`config.mk`:
```
export PLATFORM = asap7
export DESIGN_NAME = reg_file_mp
export DESIGN_NICKNAME = d
export VERILOG_FILES = /design/src/rtl/reg_file_mp.sv
export SDC_FILE = /design/constraint.sdc
export NUM_CORES = 2
export LEC_CHECK = 0
export BUFFER_PORTS_ARGS = -buffer_cell BUFx3_ASAP7_75t_R
export CAP_MARGIN = 40
export CELL_PAD_IN_SITES_DETAIL_PLACEMENT = 0
export CELL_PAD_IN_SITES_GLOBAL_PLACEMENT = 1
export CORE_MARGIN = 1.2
export CORE_UTILIZATION = 30
export CORNER = WC
export DETAILED_ROUTE_END_ITERATION = 7
export PLACE_DENSITY_LB_ADDON = 0.08
export SLEW_MARGIN = 20
export SYNTH_ARGS = -nofsm -noshare
export SYNTH_HDL_FRONTEND = slang
export SYNTH_SLANG_ARGS = --single-unit
```
`constraint.sdc`:
```
# times in ps, capacitances in fF
create_clock -name clk -period 5230 [get_ports clk]
set_input_delay 784.5 -clock clk [delete_from_list [all_inputs] [get_ports clk]]
set_output_delay 784.5 -clock clk [all_outputs]
set_load 2 [all_outputs]
```
`src/rtl/reg_file_mp.sv`:
```
// Multi-port register file with optional zero register, write-to-read bypass
// and a sequential bulk-clear engine that zeroes one entry per cycle.
module reg_file_mp #(
    parameter int unsigned DATA_W   = 32,
    parameter int unsigned DEPTH    = 32,
    parameter int unsigned NUM_RD   = 2,
    parameter bit          ZERO_REG = 1'b1,
    parameter bit          BYPASS   = 1'b1,
    localparam int unsigned ADDR_W  = $clog2(DEPTH)
) (
    input  logic                     clk,
    input  logic                     reset,
    input  logic                     reg_write,
    input  logic [ADDR_W-1:0]        waddr,
    input  logic [DATA_W-1:0]        wdata,
    input  logic [NUM_RD*ADDR_W-1:0] raddr,
    output logic [NUM_RD*DATA_W-1:0] rdata,
    input  logic                     clear_req,
    output logic                     busy,
    output logic                     clear_done
);

    typedef enum logic [1:0] {
        IDLE  = 2'd0,
        CLEAR = 2'd1,
        DONE  = 2'd2
    } state_t;

    state_t              state, state_nxt;
    logic [ADDR_W-1:0]   cnt, cnt_nxt;
    logic                busy_nxt, clear_done_nxt;
    logic [DATA_W-1:0]   regs [DEPTH];
    logic                wr_en_c;

    // Write is accepted only in IDLE, for an in-range address, never to a hardwired zero.
    assign wr_en_c = (state == IDLE) && reg_write
                   && ({1'b0, waddr} < (ADDR_W+1)'(DEPTH))
                   && !(ZERO_REG && (waddr == '0));

    // State, counter and registered status outputs.
    always_ff @(posedge clk or posedge reset) begin
        if (reset) begin
            state      <= IDLE;
            cnt        <= '0;
            busy       <= 1'b0;
            clear_done <= 1'b0;
        end else begin
            state      <= state_nxt;
            cnt        <= cnt_nxt;
            busy       <= busy_nxt;
            clear_done <= clear_done_nxt;
        end
    end

    // Next-state: clear walks every entry once, then announces completion for one cycle.
    always_comb begin
        state_nxt = state;
        cnt_nxt   = cnt;
        case (state)
            IDLE: begin
                if (clear_req) begin
                    state_nxt = CLEAR;
                    cnt_nxt   = '0;
                end
            end
            CLEAR: begin
                if (cnt == ADDR_W'(DEPTH - 1)) begin
                    state_nxt = DONE;
                    cnt_nxt   = '0;
                end else begin
                    cnt_nxt = cnt + ADDR_W'(1);
                end
            end
            DONE:    state_nxt = IDLE;
            default: state_nxt = IDLE;
        endcase
    end

    // Status outputs decoded from the upcoming state so they register alongside it.
    always_comb begin
        busy_nxt       = 1'b0;
        clear_done_nxt = 1'b0;
        case (state_nxt)
            CLEAR:   busy_nxt = 1'b1;
            DONE: begin
                busy_nxt       = 1'b1;
                clear_done_nxt = 1'b1;
            end
            default: ;
        endcase
    end

    // Storage array; clear engine and normal writes are mutually exclusive by state.
    always_ff @(posedge clk or posedge reset) begin
        if (reset) begin
            for (int i = 0; i < int'(DEPTH); i++) begin
                regs[i] <= '0;
            end
        end else if (state == CLEAR) begin
            regs[cnt] <= '0;
        end else if (wr_en_c) begin
            regs[waddr] <= wdata;
        end
    end

    for (genvar i = 0; i < int'(NUM_RD); i++) begin : g_rd
        logic [ADDR_W-1:0] ra_c;
        logic [DATA_W-1:0] rd_c;

        assign ra_c = raddr[i*ADDR_W +: ADDR_W];

        always_comb begin
            rd_c = '0;
            if (BYPASS && wr_en_c && (ra_c == waddr)) begin
                rd_c = wdata;
            end else if (({1'b0, ra_c} < (ADDR_W+1)'(DEPTH)) && !(ZERO_REG && (ra_c == '0))) begin
                rd_c = regs[ra_c];
            end
        end

        assign rdata[i*DATA_W +: DATA_W] = rd_c;
    end

endmodule

```
Word-level counts from Yosys, hierarchy flattened
Index checks and enable logic that the tools add are counted.
{"block": "totals", "regBits": 1033, "input_bits": 51, "output_inout_bits": 66}
{"block": "classes", "addsub": 1, "order_cmp": 6, "n_eq_ne": 7, "muxes": 25, "n_bitwise": 6, "reduce_logical": 15}
{"operator": "$mux 1024", "n": 2}
{"operator": "$and 1024x1024->1024", "n": 1}
{"operator": "$bwmux 1024", "n": 1}
{"operator": "$not 1024->1024", "n": 1}
{"operator": "$bmux 32 s5", "n": 2}
{"operator": "$demux 32 s5", "n": 2}
{"operator": "$mux 32", "n": 10}
{"operator": "$ge 6x6->1 const B", "n": 4}
{"operator": "$not 5->6", "n": 4}
{"operator": "$logic_not 5->1", "n": 3}
{"operator": "$lt 6x1->1 const B", "n": 2}
{"operator": "$eq 5x5->1", "n": 2}
{"operator": "$mux 5", "n": 2}
{"operator": "$pmux 5 s2", "n": 1}
{"operator": "$logic_and 1x1->1", "n": 6}
{"operator": "$add 5x1->5 const B", "n": 1}
{"operator": "$eq 5x5->1 const B", "n": 1}
{"operator": "$eq 2x1->1 const B", "n": 2}
{"operator": "$mux 2", "n": 2}
{"operator": "$pmux 2 s2", "n": 1}
{"operator": "$reduce_bool 2->1", "n": 2}
{"operator": "$eq 2x2->1 const B", "n": 1}
{"operator": "$logic_not 2->1", "n": 1}
{"operator": "$mux 1", "n": 2}
{"operator": "4 further kinds", "n": 4}

Logic depth before layout (Yosys ltp)
{"block": "logic_depth", "depth_word": 8, "mapped_depth": 10}

Least setup slack after synthesis
Ideal clock, no wire load.
{"block": "synth_path", "path_kind": "input port to output port", "from": "input waddr[0]", "to": "output rdata[11]", "arrival_ps": 1151.5, "required_time_ps": 4445.5, "slack_ps": 3294.0, "path_stages": 9, "path_buffers": 3, "path_cell_list": "BUFx3 XNOR2x1 AND4x1 AND4x2 NOR2x2 BUFx6f OA211x2 AO32x1 BUFx3"}
{"block": "synth_between", "elab_chain_len": 5, "elab_cells_between_ends": 6}
{"element": "start, declared", "line_no": "14", "text": "input logic [ADDR_W-1:0] waddr,"}
{"element": "$logic_not 5->1", "line_no": "38", "text": "&& !(ZERO_REG && (waddr == '0));"}
{"element": "$logic_not 1->1", "line_no": "38"}
{"element": "$logic_and 1x1->1", "line_no": "38"}
{"element": "$logic_and 1x1->1 *", "line_no": "114", "text": "if (BYPASS && wr_en_c && (ra_c == waddr)) begin"}
{"element": "$mux 32 *", "line_no": "114"}
{"element": "end, declared", "line_no": "17", "text": "output logic [NUM_RD*DATA_W-1:0] rdata,"}
Mark *: on every way between the ends. The rest lies on a longest branch, timed or not.

Worst setup path in the final report
{"block": "layout_path", "from": "input raddr[5]", "to": "output rdata[55]"}
{"block": "layout_between", "elab_chain_len": 6, "elab_cells_between_ends": 9}
{"element": "start, declared", "line_no": "16", "text": "input logic [NUM_RD*ADDR_W-1:0] raddr,"}
{"element": "$not 5->6 (implied by the code)", "line_no": "117", "text": "rd_c = regs[ra_c];"}
{"element": "$bmux 32 s5", "line_no": "117"}
{"element": "$mux 32 (implied by the code) (2 in a row)", "line_no": "117"}
{"element": "$mux 32", "line_no": "116", "text": "end else if (({1'b0, ra_c} < (ADDR_W+1)'(DEPTH)) && !(ZERO_REG && (ra_c == '0))) begin"}
{"element": "$mux 32 *", "line_no": "114"}
Mark *: on every way between the ends. The rest lies on a longest branch, timed or not. The select of a mux whose other input is x is not followed.

==> key figures <==
Clock tree
  – Clock net sink count: roughly 1000
  – Clock buffer depth: 3
  – Root Driver: BUFx16f
  – H-tree levels: 3
  – Resize count post-CTS: 0
  – Hold-fix buffers at CTS: 0
  – CTS tree: done
  – Clock Latency Late Sink: 138 ps
  – Cts bufs inserted: roughly 70
  – Postcts setup bufs: 0
  – CTS clock-pin slew for the worst setup and hold paths: 22 ps

Place
  – Dpl ws: 2561 ps
  – Detailed Place HPWL: approximately 23000 um
  – Port buffer count: approximately 120
  – Placer Congestion: 0.576
  – Placed inst area: 962 um2

Die
  – Die Height: roughly 60 um
  – Die width: between 50 and 60 um
  – Core Area: 3200 um2
  – I/O pin count: between 100 and 150
  – Initial Util: 30.2%
  – Die ar.: 3490 um2
  – Row cnt: 209

Power
  – Max IR drop VDD: roughly 0.28 mV
  – PD cells: 472 nW/um2
  – Pleak: 9880 nW

Yosys
  – Yosys reg bits: just over 1000
  – Ys Warns: 1
  – Synth Instances: 7417
  – Sequential area share after synthesis: 40.5%
  – Cell Area, Synth: approximately 960 um2
  – Netlist cell types: 42
  – Synth Area per Inst: ~0.13 um2
  – Synth Flop Type: DFFASRHQNx1
  – Post-synth ARST share: 100%

Setup path
  – Setup crit end kind: output pin
  – Worst path max stage delay: around 140 ps
  – Arr. time, crit path: roughly 1900 ps
  – Critical path launch point type: input port
  – Critical path buffers and inverters: 7
  – WS Path Type: input port to output pin
  – Reg2reg setup slack: about 4300 ps
  – Top Family by Delay on Critical Path: buffers and inverters
  – Worst path most repeated cell: BUFx5
  – Slowest CP cell: BUFx5
  – Critical-path maximum fanout: just over 70
  – CP required: roughly 4400 ps
  – Critical path cell sequence: BUFx12, BUFx2, BUFx5, BUFx6f, BUFx5, BUFx5, NAND2x1, OA211x2, AO21x1, OR4x1, AND3x1, AO22x1, BUFx3

Global route
  – Largest net degree at the start of global routing: 104
  – Vias in the first global route: around 64000
  – Grt total ovfl: 0
  – Tot GR Track Use: about an eighth
  – First-pass GRT wire length: around 53000 um

Routing
  – Wire per inst: between 4 and 5 um
  – Via density: 9.53
  – DRT iter0 DRCs: around 2000
  – Remaining DRCs: 0
  – M4 Wirelength: approximately 3700 um
  – WL final: 40400 um
  – Via count: 78700
  – Final antenna-violating net count: 0
  – DRT M2 WL: roughly 16000 um
  – M3 WL: 19900 um
  – Pre-antenna DRT Iters: 4

Layout
  – Area of the multi-input gates: around 430 um2
  – Area grow syn2layout: 4.54%
  – Fillers: between 15000 and 20000
  – Final Cell Area: between 1000 and 1500 um2
  – Final antenna diode count: 0
  – FF/Latch Area: approximately 390 um2
  – Share of post-route cells with drive strength above 1: a little under a quarter
  – Final net count: 7629

Flow run
  – Total of max-cap violations: 0

STA
  – PnR worst setup slack: between 2000 and 3000 ps
  – Fin. max-slew vios: 0
  – Final Critical Period: between 2000 and 3000 ps
  – Rel. slew slack: 17.2%
  – Actual slew at the worst max-slew pin: 265 ps
  – Fin Setup TNS: 0 ps
  – Final setup vio count: 0
  – Crit share post-route: 51.8%
  – RSZ-0062 raised after global routing: false
  – Final Hold Vio Count: 0
  – FMAX: 0.369 GHz
  – Clk_skew: between 10 and 15 ps

Status
  – Status: completed

Min path
  – Hold Crit Class: register to register
[registers in the layout, summed over array words and instances, names as in the netlist]
| signal | cells |
|---|---|
| regs | 1024 |
| state | 1 |
| busy | 1 |
| clear_done | 1 |
| cnt | 5 |
[synthesized netlist by cell type, drive strengths merged, types with 2 or more instances]
cell	instances	area [um2]
AND2	303	26.6
AND3	112	9.81
AND4	40	4.10
AO21	450	39.4
AO22	493	65.7
AO221	2	0.292
AO222	22	3.85
AO32	484	56.5
AO33	11	1.60
AOI21	15	1.75
AOI211	28	4.90
AOI22	86	12.5
BUF	1289	96.7
DFFASRHQN	1032	391
INV	985	43.2
NAND2	759	66.4
NOR2	121	10.6
OA21	131	13.4
OA211	716	83.5
OA22	6	0.875
OA33	2	0.292
OR2	9	0.787
OR3	173	15.1
OR4	133	13.6
XNOR2	10	1.66
[cell usage in the layout (no fill, tap or decap), drive strengths merged]
cell type,n
DFFASRHQN,1032
TIEHI,1032
INV,990
NAND2,759
OA211,716
AO22,493
AO32,484
BUF,460
AO21,450
AND2,303
OR3,173
OR4,133
OA21,131
NOR2,121
AND3,112
AOI22,86
AND4,40
AOI211,28
AO222,22
AOI21,15
AO33,11
XNOR2,10
OR2,9
OA22,6
OA33,2
AO221,2
OR5,1
OAI22,1
OAI21,1
AND5,1
CKINVDC,1
[routing by layer]
layer	track usage (%)	vias to the layer above	part of all wire [%]
M7	0	-	0
M6	0	0	0.015
M5	1.83	5	1.9
M4	3.72	425	9.1
M3	27.8	5215	49
M2	31.3	48200	40
M1	-	24800	-
[logic make-up after synthesis]
group	count (synthesis)	share of synthesized area [%]
AOI/OAI and AO/OA	2448	29.5
DFF	1032	40.5
and+or+nand+nor	1652	15.3
xor gates and xnor gates	10	0.172
other	1	0.00453
buffers and inverters	2274	14.5
[where the power goes]
| part | switching [mW] | leakage, nW | total [mW] | internal (mW) |
|---|---|---|---|---|
| sequential | 0.0134 | 1870 | 0.143 | 0.127 |
| clock | 0.0730 | 837 | 0.200 | 0.126 |
| combinational | 0.0769 | 7170 | 0.134 | 0.0495 |
[stage by stage]
stage / util (%) / power, mW / hold WS [ps] / std cells
2_1_floorplan: - / 0.252 / 83.6 / 8448
3_3_place_gp: 30.0 / 0.275 / 86.9 / 8093
5_1_grt: 31.6 / 0.490 / 89.7 / 8254
6_report: 31.6 / 0.476 / 86.9 / 8254
4_1_cts: 31.3 / 0.476 / 87.3 / 8221
3_5_place_dp: 30.1 / 0.275 / 86.6 / 8101
[worst paths after layout]
path	from	end	depth (start not counted)
setup / recovery	raddr[5]	rdata[55]	13
hold / removal	regs[1018]$_DFFE_PP0P_	regs[1018]$_DFFE_PP0P_	1
setup reg to reg	state[0]$_DFF_PP0_	regs[482]$_DFFE_PP0P_	8
hold reg to reg	regs[1018]$_DFFE_PP0P_	regs[1018]$_DFFE_PP0P_	1
max in group asynchronous	reset	regs[858]$_DFFE_PP0P_	8
min in group asynchronous	reset	regs[48]$_DFFE_PP0P_	2
[layout make-up]
class / count / share of cell area, %
Clock buffer: 114 / 3.74
Clock inverter: 6 / 0.0708
Inverter: 985 / 4.32
Multi-Input combinational cell: 4110 / 43.0
Sequential cell: 1032 / 38.8
Tap cell: 629 / 1.82
Tie cell: 1032 / 4.48
Timing Repair Buffer: 346 / 3.80
(Power assumes the default switching activity.)
